==> src/rtl/alu_responder.sv <==
// alu_responder: handshaked sequential ALU with registered Result/Zero and a valid/ready response.
// Define ALU_MULT_EN to build the iterative shift-add multiply for ALUctr 011.
module alu_responder #(
  parameter int WIDTH = 32
) (
  input  logic             clock,
  input  logic             reset,
  input  logic             in_valid,
  output logic             in_ready,
  input  logic [WIDTH-1:0] A,
  input  logic [WIDTH-1:0] B,
  input  logic [2:0]       ALUctr,
  output logic             out_valid,
  input  logic             out_ready,
  output logic [WIDTH-1:0] Result,
  output logic             Zero
);

  localparam logic [2:0] OP_AND = 3'b000;
  localparam logic [2:0] OP_OR  = 3'b001;
  localparam logic [2:0] OP_ADD = 3'b010;
  localparam logic [2:0] OP_SUB = 3'b110;
  localparam logic [2:0] OP_SLT = 3'b111;

  // CALC is the cycle after acceptance where the latched operands are evaluated.
`ifdef ALU_MULT_EN
  localparam logic [2:0] OP_MUL = 3'b011;
  localparam int CW = $clog2(WIDTH);
  typedef enum logic [1:0] {IDLE, CALC, MUL, DONE} state_t;
`else
  typedef enum logic [1:0] {IDLE, CALC, DONE} state_t;
`endif

  state_t           state_q, state_d;
  logic [WIDTH-1:0] a_q, b_q;
  logic [2:0]       op_q;
  logic [WIDTH-1:0] alu_res;

`ifdef ALU_MULT_EN
  logic [WIDTH-1:0] acc_q;
  logic [CW-1:0]    cnt_q;
  logic [WIDTH-1:0] mul_sum;

  assign mul_sum = acc_q + (b_q[0] ? a_q : '0);
`endif

  assign in_ready  = (state_q == IDLE);
  assign out_valid = (state_q == DONE);

  always_comb begin
    alu_res = '0;
    case (op_q)
      OP_AND:  alu_res = a_q & b_q;
      OP_OR:   alu_res = a_q | b_q;
      OP_ADD:  alu_res = a_q + b_q;
      OP_SUB:  alu_res = a_q - b_q;
      OP_SLT:  alu_res = {{(WIDTH-1){1'b0}}, ($signed(a_q) < $signed(b_q))};
      default: alu_res = '0;
    endcase
  end

  always_ff @(posedge clock or posedge reset) begin
    if (reset) state_q <= IDLE;
    else       state_q <= state_d;
  end

  always_comb begin
    state_d = state_q;
    case (state_q)
      IDLE: if (in_valid) state_d = CALC;
      CALC: begin
`ifdef ALU_MULT_EN
        state_d = (op_q == OP_MUL) ? MUL : DONE;
`else
        state_d = DONE;
`endif
      end
`ifdef ALU_MULT_EN
      MUL:  if (cnt_q == CW'(WIDTH-1)) state_d = DONE;
`endif
      DONE: if (out_ready) state_d = IDLE;
      default: state_d = IDLE;
    endcase
  end

  // Multiply walks B LSB first; a_q/b_q are consumed as shift registers.
  always_ff @(posedge clock or posedge reset) begin
    if (reset) begin
      a_q    <= '0;
      b_q    <= '0;
      op_q   <= '0;
      Result <= '0;
      Zero   <= 1'b1;
`ifdef ALU_MULT_EN
      acc_q  <= '0;
      cnt_q  <= '0;
`endif
    end else begin
      case (state_q)
        IDLE: begin
          if (in_valid) begin
            a_q  <= A;
            b_q  <= B;
            op_q <= ALUctr;
`ifdef ALU_MULT_EN
            acc_q <= '0;
            cnt_q <= '0;
`endif
          end
        end
        CALC: begin
`ifdef ALU_MULT_EN
          if (op_q != OP_MUL) begin
            Result <= alu_res;
            Zero   <= (alu_res == '0);
          end
`else
          Result <= alu_res;
          Zero   <= (alu_res == '0);
`endif
        end
`ifdef ALU_MULT_EN
        MUL: begin
          acc_q <= mul_sum;
          a_q   <= a_q << 1;
          b_q   <= b_q >> 1;
          if (cnt_q == CW'(WIDTH-1)) begin
            Result <= mul_sum;
            Zero   <= (mul_sum == '0);
          end else begin
            cnt_q <= cnt_q + 1'b1;
          end
        end
`endif
        default: ;
      endcase
    end
  end

endmodule
==> config.mk <==
export PLATFORM = ihp-sg13g2
export DESIGN_NAME = alu_responder
export DESIGN_NICKNAME = d
export VERILOG_FILES = /design/src/rtl/alu_responder.sv
export SDC_FILE = /design/constraint.sdc
export NUM_CORES = 1
export LEC_CHECK = 0
export BUFFER_PORTS_ARGS = -buffer_cell sg13g2_buf_2
export CAP_MARGIN = 20
export CORE_MARGIN = 35
export CORE_UTILIZATION = 55
export CTS_CLUSTER_SIZE = 5
export DETAILED_ROUTE_END_ITERATION = 7
export PLACE_DENSITY = 0.82
export SYNTH_ARGS = -nofsm -noshare
export SYNTH_HDL_FRONTEND = slang
export SYNTH_SLANG_ARGS = --single-unit
==> constraint.sdc <==
create_clock -name clock -period 7.66 [get_ports clock]
set_input_delay 2.298 -clock clock [delete_from_list [all_inputs] [get_ports clock]]
set_output_delay 2.298 -clock clock [all_outputs]
set_load 0.01 [all_outputs]
Word level (Yosys, flattened, before mapping). Cells that the tools add are included.

Equal/unequal tests: 8. Order comparisons: 1. Reduce and logical (&&, ||, !) cells: 5. $add $sub $neg: 2. Bitwise gates (word level): 2. Multiplexer cells: 4.

Operator list (count): $pmux 32 s5 (1); $add 32x32->32 (1); $and 32x32->32 (1); $logic_not 32->1 (1); $lt 32x32->1 (1); $or 32x32->32 (1); $sub 32x32->32 (1); $eq 3x3->1 const B (2); $pmux 2 s3 (1); $mux 2 (2); $reduce_and 2->1 (2); $eq 3x1->1 const B (1); $eq 3x2->1 const B (1); $logic_not 3->1 (1); $eq 2x1->1 const B (1); $eq 2x2->1 const B (1); $logic_not 2->1 (1); $ne 2x1->1 const B (1); $ne 2x2->1 const B (1).

Word-level logic and storage cells: 28. Bits in registers: 102.

Depth between registers and ports, before layout. Gate-level depths: netlist of run 1.

Depth in word-level cells: 3. Depth in mapped cells: 21. Mapped depth without buffers: 16.

Worst setup path after synthesis of run 1. OpenSTA, ideal clock, no wires.

Path type: input -> register. Start point: input in_valid. End point: register b_q[23]. Setup time: 122 ps. Path slack: 4486 ps. Data required time: 7538 ps. Data arrival time: 3052 ps. Stages: 5. Buffers on the path: 3. Cell sequence: nand2_1 -> buf_1 -> buf_1 -> buf_1 -> mux2_1.

Longest elaborated chain between the ends: 1.

Ends and longest elaborated chain: start, declared (line 8) `input logic in_valid,`; $reduce_and 2->1 (no line); end signal, assigned (line 90) `b_q <= '0;`; end signal, assigned (line 103) `b_q <= B;`; end, declared (line 35) `logic [WIDTH-1:0] a_q, b_q;`.

No other way between the ends. A chain may end at the register's enable or synchronous reset.

Worst setup path after layout of run 1.
Start point: register a_q[0]. End point: register Zero.

Longest elaborated chain between the ends: 3. Elaborated cells between the ends (all ways): 7. Classes of those cells: 2 x add/sub; 1 x order compare; 1 x mux; 2 x bitwise; 1 x reduce/logical.

Ends and longest elaborated chain: start, declared (line 35); start signal, assigned (line 89) `a_q <= '0;`; start signal, assigned (line 102) `a_q <= A;`; $sub 32x32->32, or another cell as far along (line 56) `OP_SUB: alu_res = a_q - b_q;`; $pmux 32 s5 * (line 52) `case (op_q)`; $logic_not 32->1 * (line 119) `Zero <= (alu_res == '0);`; end signal, assigned (line 119); end, declared (line 16) `output logic Zero`.

Every way passes the cells marked *; elsewhere a longest branch is shown, timed or not.

==> results of run 1 <==
## cells by family after synthesis
logic type,after synthesis
xor gates and xnor gates,44
DFF,102
and+or+nand+nor,481
buffers and inverters,168
muxes,89
AOI/OAI and AO/OA,288
## registers in the layout, summed over array words and instances, names as in the netlist
register and count:
Result 32, a_q 32, b_q 32, op_q 3, state_q 2, Zero 1
## tightest hold or removal path, delay by kind of cell, from the launching register on
kind	cells	cell delay, ns
AO/OA/AOI/OAI	1	0.04
flip-flops	1	0.17
AND/OR/NAND/NOR	1	0.04
## worst min-delay path by stage
stage,to,slack [ns],cells after the start,startpoint
floorplan,Result[10],0.29,2,Result[10]
global placement,Result[8],0.27,2,Result[8]
detailed placement,Result[4],0.28,2,Result[4]
CTS,Result[4],0.29,2,Result[4]
global route,Result[21],0.29,2,Result[21]
finish,Result[6],0.28,2,Result[6]
## through the flow
step                      std cells  area [um^2]  worst slack, ns  hold slack [ns]   util
after floorplan                1172        16000             3.40            0.288      -
after global placement         1265        16600             4.03            0.272  0.587
after detailed placement       1265        16600             3.99            0.277  0.587
after CTS                      1292        17400             4.09            0.286  0.616
after global routing           1292        17400             3.75            0.294  0.616
final                          1292        17400             4.01            0.283  0.616
## cells in the mapped netlist (all sizes together)
cell type	n	area [um^2]
and2	27	245
and3	7	88.9
or3	7	88.9
xor2	17	247
nand4	27	294
nor4	22	305
nor2b	28	261
a21oi	63	582
nor3	37	343
inv	48	276
o21ai	136	1230
nand3	41	372
a22oi	26	282
nand2	111	806
mux2	89	1610
nand2b	39	354
or4	6	88.9
buf	120	1100
or2	14	129
xnor2	27	392
and4	9	132
a221oi	35	508
a21o	28	356
nor2	89	646
dfrbpq	102	5000
nand3b	17	216
## metal layers
| metal | GRT usage | share of wire | vias up |
|---|---|---|---|
| Metal4 | 0.00215 | 0.054 | 5 |
| Metal2 | 0.195 | 0.49 | 3875 |
| Metal3 | 0.135 | 0.45 | 328 |
| Metal1 | - | - | 4425 |
| Metal5 | 0 | 0.0011 | - |
## area by class of cell
class	instances	area (um^2)	area share
clock buffers	17	749	0.0431
repair buffers	213	1740	0.0998
clock inverters	10	54.4	0.00313
inverters	48	276	0.0159
flip-flops and latches	102	5000	0.287
multi-input cells	902	9590	0.551
==> out/metrics.cfg, run 1 <==
[sta]
final_hold_viol_count = 0
max_freq_mhz = 274
finalCritPeriodShare = 0.477
rsz0062_at_grt = false
tns_ns = 0
finalMaxSlewViolations = 0
fin_skew_ns = 0.00407
drv_fanout = 1
setup_viol_count_final = 0
tightest_slew_ns = 0.459
max_slew_margin = 0.817
fin_crit_ns = 3.65

[drt]
drtAntennaViolNets = 0
drc = 0
viasPerCell = 6.68
wl_per_cell_um = 28.3
drt_wl_total_mm = 36.5
wl_metal4_mm = 1.96
metal3_length_mm = 16.6
metal2_length_mm = 17.9
firstDrtPassIters = 5
drtIter0Drc = 532
vias = 8633

[setup_path]
path_buf_inv = 1
start_kind = flop
r2r-end = Zero
arrival_ns = 3.82
crit_path_end = Zero
r2r_start = a_q[0]
rrSetupSlack_ns = 4.01
crit_path_top_delay_cell = a221oi_1
max_stage_delay_ns = 0.39
worstRegToRegCells = 17
critical_path_depth = 17
critPathLaunch = a_q[0]
crit_type = flop to flop
endpoint_kind = flop
critPathMostFrequentCell = nor4_1
worstPathCellList = a22oi_1, o21ai_1, a221oi_1, o21ai_1, buf_1, nor4_1, nor4_2, a21oi_1, mux2_1, nor4_1, nand3b_1, nor4_1, nand4_1, nor4_1, nand4_1, nor4_2, a22oi_1
cp.required_ns = 7.83
cp_max_fo = 7
cp_top_family = simple AND/OR/NAND/NOR gates

[hold_path]
hp-class = flop to flop

[die]
fp-row-count = 44
ios = 106
fp.dieW_um = 240
die_y_um = 240
fp.coreArea_um2 = 28300
fp.dieArea_um2 = 57800
nWellTaps = 0
floorplan.initialDensity = 0.565

[clock_network]
cts_setup_buffers = 0
worstSkewPairLatency_ns = 0.30
cts_tree = done
htreeDepth = 4
cts_root_buffer = buf_8
post_cts_resized = 0
numCtsBuffers = 17
cts.sinks = 102
clk_pin_slew_worst_paths_ns = 0.03
cts.path.max_buffers = 2
cts_hold_buf = 0

[final_layout]
fill_cells = 1533
final_nets = 1355
layout_commonest_cell = o21ai_1
area_growth_pct = 9.05
drive_gt1_frac = 0.107
diodes = 0
final_cell_mix = o21ai_1 (136), nand2_1 (111), buf_1 (108), buf_2 (105), dfrbpq_1 (102)

[synth]
synth_area_um2 = 16000
yosysUniqueCellTypes = 38
yosys.area_share.simple = 0.274
ys_seq_area_frac = 0.313
synth_compound_area_frac = 0.186
synth_comb_area_leader = simple AND/OR/NAND/NOR gates
syn-num-nets = 1243
avgSynthCellArea_um2 = 13.6
synth_mux_area_frac = 0.101
synth_warnings = 1
synth_seq_cells = 102
synth_xor_xnor_area_share = 0.0400
synth_cells = 1172

[outcome]
status = complete, but fails checks
violations = max-fanout violations

[global_routing]
grt_pass1_vias = 8376
grt_first_pass_wirelength_mm = 55.8
grt.total_usage = 0.0816
grt_max_degree = 17
antenna_found_initial = 0
grt.overflow.total = 0

[placed_design]
port_buffers = 105
place.gp.congestion = 0.510
dp_hpwl_mm = 29.6

[job]
cap_violations = 0

Power of run 1 is left out: the tool's default activity adds up to more than one toggle a clock period on the data nets, which glitch-free logic cannot reach.
==> run 2: changes to the inputs <==
Clock period 7.66 ns to 3.7 ns, I/O delays scaled along.
==> run 2 against run 1 <==
Effect of this change: the run still ends with max-fanout violations unresolved; worst hold slack worse by 0.00072 ns; routed wire length up 2.2%; clock skew rose by 0.0015 ns; maximum frequency rose by 9.8%; utilization is 0.13 points higher; register-to-register slack got worse by 3.6 ns; final cell count rose by 0.23%; die area unchanged; critical path depth stayed put; worst setup slack worse by 3.6 ns; clock-buffer cell count stayed put; cell area increased by 0.21%.
==> out/metrics.cfg, run 2 (synthesized netlist as in run 1, its figures left out) <==
[global_routing]
antenna_found_initial = 0  ; unchanged
grt_max_degree = 17  ; unchanged
grt_pass1_vias = 8453  ; was 8376
grt_first_pass_wirelength_mm = 56.4  ; was 55.8 mm
grt.total_usage = 0.0822  ; was 0.0816
grt.overflow.total = 0  ; unchanged

[setup_path]
worstRegToRegCells = 17  ; unchanged
path_buf_inv = 1  ; unchanged
cp.required_ns = 3.88  ; was 7.83 ns
arrival_ns = 3.50  ; was 3.82 ns
crit_type = flop to flop  ; unchanged
critical_path_depth = 17  ; unchanged
cp_top_family = simple AND/OR/NAND/NOR gates  ; unchanged
cp_max_fo = 8  ; was 7
worstPathCellList = nor2b_2, a221oi_1, o21ai_1, a21oi_2, or4_2, and4_2, a221oi_1, nor4_1, nor4_2, buf_1, nand3_1, nand4_1, mux2_1, nor3_1, nand4_1, nor4_2, a22oi_1  ; was a22oi_1, o21ai_1, a221oi_1, o21ai_1, buf_1, nor4_1, nor4_2, a21oi_1, mux2_1, nor4_1, nand3b_1, nor4_1, nand4_1, nor4_1, nand4_1, nor4_2, a22oi_1
start_kind = flop  ; unchanged
crit_path_top_delay_cell = nor4_2  ; was a221oi_1
endpoint_kind = flop  ; unchanged
max_stage_delay_ns = 0.29  ; was 0.39 ns

[outcome]
violations = max-fanout violations  ; unchanged
status = complete, but fails checks  ; unchanged

[sta]
finalCritPeriodShare = 0.899  ; was 0.477
drv_fanout = 1  ; unchanged
rsz0062_at_grt = false  ; unchanged
fin_crit_ns = 3.33  ; was 3.65 ns
finalMaxSlewViolations = 0  ; unchanged
tightest_slew_ns = 0.412  ; was 0.459 ns
final_hold_viol_count = 0  ; unchanged
max_slew_margin = 0.836  ; was 0.817
max_freq_mhz = 301  ; was 274 MHz
tns_ns = 0  ; unchanged
setup_viol_count_final = 0  ; unchanged
fin_skew_ns = 0.00560  ; was 0.00407 ns

[final_layout]
largestRegisters = Result: 32 flops, a_q: 32 flops, b_q: 32 flops  ; unchanged
area_growth_pct = 9.28  ; was 9.05%
layout_commonest_cell = o21ai_1  ; unchanged
diodes = 0  ; unchanged
fill_cells = 1517  ; was 1533
final_cell_mix = o21ai_1 (136), nand2_1 (111), buf_2 (109), buf_1 (106), dfrbpq_1 (102)  ; was o21ai_1 (136), nand2_1 (111), buf_1 (108), buf_2 (105), dfrbpq_1 (102)
drive_gt1_frac = 0.110  ; was 0.107
final_nets = 1358  ; was 1355

[job]
cap_violations = 0  ; unchanged

[hold_path]
hp-class = flop to flop  ; unchanged
whs_path_depth = 2  ; unchanged

[placed_design]
port_buffers = 105  ; unchanged
place.gp.congestion = 0.525  ; was 0.510
dp_hpwl_mm = 30.1  ; was 29.6 mm

[clock_network]
htreeDepth = 4  ; unchanged
cts.sinks = 102  ; unchanged
worstSkewPairLatency_ns = 0.31  ; was 0.30 ns
cts_tree = done  ; unchanged
clk_pin_slew_worst_paths_ns = 0.03  ; about the same
cts.path.max_buffers = 2  ; unchanged
post_cts_resized = 0  ; unchanged
cts_root_buffer = buf_8  ; unchanged
numCtsBuffers = 17  ; unchanged

[die]
nWellTaps = 0  ; unchanged
floorplan.initialDensity = 0.565  ; unchanged
fp.dieArea_um2 = 57800  ; unchanged
fp.coreArea_um2 = 28300  ; unchanged
die_y_um = 240  ; unchanged
ios = 106  ; unchanged
fp.dieW_um = 240  ; unchanged
fp-row-count = 44  ; unchanged

[drt]
drtIter0Drc = 551  ; was 532
wl_per_cell_um = 28.8  ; was 28.3 um
drtAntennaViolNets = 0  ; unchanged
firstDrtPassIters = 5  ; unchanged
drt_wl_total_mm = 37.3  ; was 36.5 mm
viasPerCell = 6.96  ; was 6.68
drc = 0  ; unchanged
vias = 9010  ; was 8633

==> run 2: cell count changes in the layout (fill, tap and decap cells not counted) <==
| cell | before | now |
|---|---|---|
| buf_1 | 108 | 106 |
| buf_2 | 105 | 109 |
| buf_4 | 0 | 1 |
==> run 2: worst min-delay path: stages, from the launching register on <==
cell	delay (ns)
dfrbpq_1	0.17
nand2_1	0.04
o21ai_1	0.04
==> run 2: what timing repair did <==
item                                    4_1_cts  5_1_grt
hold buffers                                  0        0
endpoints found under the hold margin         0        0
endpoints found under the setup margin        0        1
setup buffers                                 0        4
==> run 2: area by class of cell <==
type,count,area (um^2),share of cell area
Sequential cell,102,5000,0.287
Clock buffer,17,749,0.0430
Inverter,48,276,0.0158
Multi-Input combinational cell,902,9590,0.550
Clock inverter,10,54.4,0.00312
Timing Repair Buffer,216,1770,0.102
==> run 2: worst paths after layout <==
check                          start   endpoint  slack [ns]
max                           b_q[0]       Zero        0.37
min                        Result[5]  Result[5]        0.28
max reg2reg                   b_q[0]       Zero        0.37
min reg2reg                Result[5]  Result[5]        0.28
max in group asynchronous      reset    a_q[25]        1.80
min in group asynchronous      reset  Result[5]        1.18
==> run 2: metrics by stage <==
stage / std cells / utilization / setup WS, ns / hold slack [ns] / cell area, um^2
2_1_floorplan: 1172 / - / 0.627 / 0.288 / 16000
3_3_place_gp: 1264 / 0.587 / 0.435 / 0.273 / 16600
3_5_place_dp: 1264 / 0.587 / 0.291 / 0.275 / 16600
4_1_cts: 1291 / 0.616 / 0.293 / 0.285 / 17400
5_1_grt: 1295 / 0.617 / 0.108 / 0.298 / 17400
6_report: 1295 / 0.617 / 0.373 / 0.283 / 17400
==> run 2: metal layers <==
metal	vias to the layer above	global-route usage	routed length, um
Metal1	4427	-	-
Metal2	4169	0.200	18100
Metal3	408	0.132	16700
Metal4	6	0.00392	2500
Metal5	-	0	40
Power of run 2 is left out for the same reason.
==> run 3: changes to the inputs <==
Settings changed: CORE_UTILIZATION 55 to 53, CTS_CLUSTER_DIAMETER set to 200, PLACE_DENSITY 0.82 to 0.8, SLEW_MARGIN set to 10.
==> run 3 against run 2 <==
Effect of this change: the flow still finishes with violations (max-fanout violations); non-clock buffer count rose by 4; worst setup slack worse by 0.17 ns; sequential share of layout area hardly changed; global-route usage about the same.
==> out/metrics.cfg, run 3 (synthesized netlist as in run 1, its figures left out) <==
[outcome]
status = complete, but fails checks  ; unchanged
violations = max-fanout violations  ; unchanged

[placed_design]
dp_hpwl_mm = 30.4  ; was 30.1 mm
port_buffers = 105  ; unchanged
place.gp.congestion = 0.520  ; was 0.525
placed_cell_area_um2 = 16600  ; about the same

[final_layout]
area_growth_pct = 9.37  ; was 9.28%
final_cell_mix = o21ai_1 (136), buf_1 (115), nand2_1 (111), buf_2 (105), dfrbpq_1 (102)  ; was o21ai_1 (136), nand2_1 (111), buf_2 (109), buf_1 (106), dfrbpq_1 (102)
fill_cells = 1605  ; was 1517
final_nets = 1362  ; was 1358
largestRegisters = Result: 32 flops, a_q: 32 flops, b_q: 32 flops  ; unchanged
stdcell_area_um2 = 17400  ; about the same
drive_gt1_frac = 0.106  ; was 0.110
diodes = 0  ; unchanged
layout_commonest_cell = o21ai_1  ; unchanged

[setup_path]
cp.required_ns = 3.88  ; about the same
arrival_ns = 3.68  ; was 3.50 ns
crit_type = flop to flop  ; unchanged
cp_max_fo = 7  ; was 8
endpoint_kind = flop  ; unchanged
start_kind = flop  ; unchanged

[sta]
hold_ws_ns = 0.281  ; was 0.283 ns
fin_crit_ns = 3.50  ; was 3.33 ns
rsz0062_at_grt = false  ; unchanged
setup_viol_count_final = 0  ; unchanged
finalMaxSlewViolations = 0  ; unchanged
tns_ns = 0  ; unchanged
max_freq_mhz = 286  ; was 301 MHz
final_hold_viol_count = 0  ; unchanged
max_slew_margin = 0.826  ; was 0.836
drv_fanout = 1  ; unchanged
finalCritPeriodShare = 0.946  ; was 0.899
fin_skew_ns = 0.0185  ; was 0.00560 ns
tightest_slew_ns = 0.436  ; was 0.412 ns

[clock_network]
cts_tree = done  ; unchanged
clk_pin_slew_worst_paths_ns = 0.03  ; about the same
cts.sinks = 102  ; unchanged
worstSkewPairLatency_ns = 0.31  ; about the same
cts.path.max_buffers = 2  ; unchanged
cts_setup_buffers = 0  ; unchanged
cts_hold_buf = 0  ; unchanged
numCtsBuffers = 17  ; unchanged
cts_root_buffer = buf_8  ; unchanged
htreeDepth = 4  ; unchanged
post_cts_resized = 0  ; unchanged

[global_routing]
grt.total_usage = 0.0820  ; was 0.0822
grtUsagemetal4 = 0.00190  ; was 0.00392
use_metal3 = 0.130  ; was 0.132
antenna_found_initial = 0  ; unchanged
grt.overflow.total = 0  ; unchanged
grt_pass1_vias = 8507  ; was 8453
use_metal2 = 0.204  ; was 0.200
grt-busiest-layer = Metal2  ; unchanged
grt_first_pass_wirelength_mm = 56.9  ; was 56.4 mm
grt_max_degree = 17  ; unchanged

[die]
fp.coreArea_um2 = 29500  ; was 28300 um^2
ios = 106  ; unchanged
die_y_um = 244  ; was 240 um
fp-row-count = 45  ; was 44
nWellTaps = 0  ; unchanged
fp.dieW_um = 244  ; was 240 um
fp.dieArea_um2 = 59300  ; was 57800 um^2
floorplan.initialDensity = 0.541  ; was 0.565

[drt]
drtIter0Drc = 544  ; was 551
drc = 0  ; unchanged
firstDrtPassIters = 4  ; was 5
vias = 8881  ; was 9010
viasPerCell = 6.84  ; was 6.96
drtAntennaViolNets = 0  ; unchanged
drt_wl_total_mm = 37.2  ; was 37.3 mm
wl_per_cell_um = 28.7  ; was 28.8 um

[hold_path]
hp-class = flop to flop  ; unchanged

[job]
cap_violations = 0  ; unchanged

-- run 3: cell count changes in the layout (fill, tap and decap cells not counted) --
cell,delta
buf_1,+9
buf_2,-4
buf_4,-1
-- run 3: final timing paths --
kind	slack, ns	to	cells after the start	from
worst max-delay path	0.20	Zero	16	b_q[0]
worst min-delay path	0.28	Result[6]	2	Result[6]
worst max register to register	0.20	Zero	16	b_q[0]
worst min register to register	0.28	Result[6]	2	Result[6]
max in group asynchronous	1.74	b_q[12]	5	reset
min in group asynchronous	1.19	b_q[31]	2	reset
-- run 3: through the flow --
| stage | setup WS, ns | cells | util |
|---|---|---|---|
| floorplan | 0.627 | 1172 | - |
| global placement | 0.431 | 1272 | 0.565 |
| detailed placement | 0.259 | 1272 | 0.565 |
| CTS | 0.251 | 1299 | 0.592 |
| global route | 0.00228 | 1299 | 0.592 |
| finish | 0.200 | 1299 | 0.592 |
-- run 3: critical path, stage by stage (launching register included) --
cell and delay, ns:
dfrbpq_1 0.25, nor2b_2 0.15, a221oi_1 0.15, o21ai_1 0.25, nand2_1 0.15, a221oi_1 0.34
or3_1 0.20, nand3_1 0.24, mux2_1 0.19, a221oi_1 0.21, nand4_1 0.19, nor4_1 0.20
nand4_1 0.18, nor4_1 0.24, nand4_1 0.22, nor4_2 0.15, a22oi_1 0.07
-- run 3: routing by layer --
layer	wire (um)	vias to the layer above
Metal1	-	4428
Metal2	18400	4036
Metal3	16300	415
Metal4	2450	2
Metal5	9	-
-- run 3: area by class of cell --
cell class              count  area [um^2]  area share
flip-flops and latches    102         5000       0.286
clock inverters            10         54.4     0.00312
clock buffers              17          749      0.0429
multi-input cells         902         9590       0.549
repair buffers            220         1790       0.102
inverters                  48          276      0.0158
Power of run 3 is left out for the same reason.
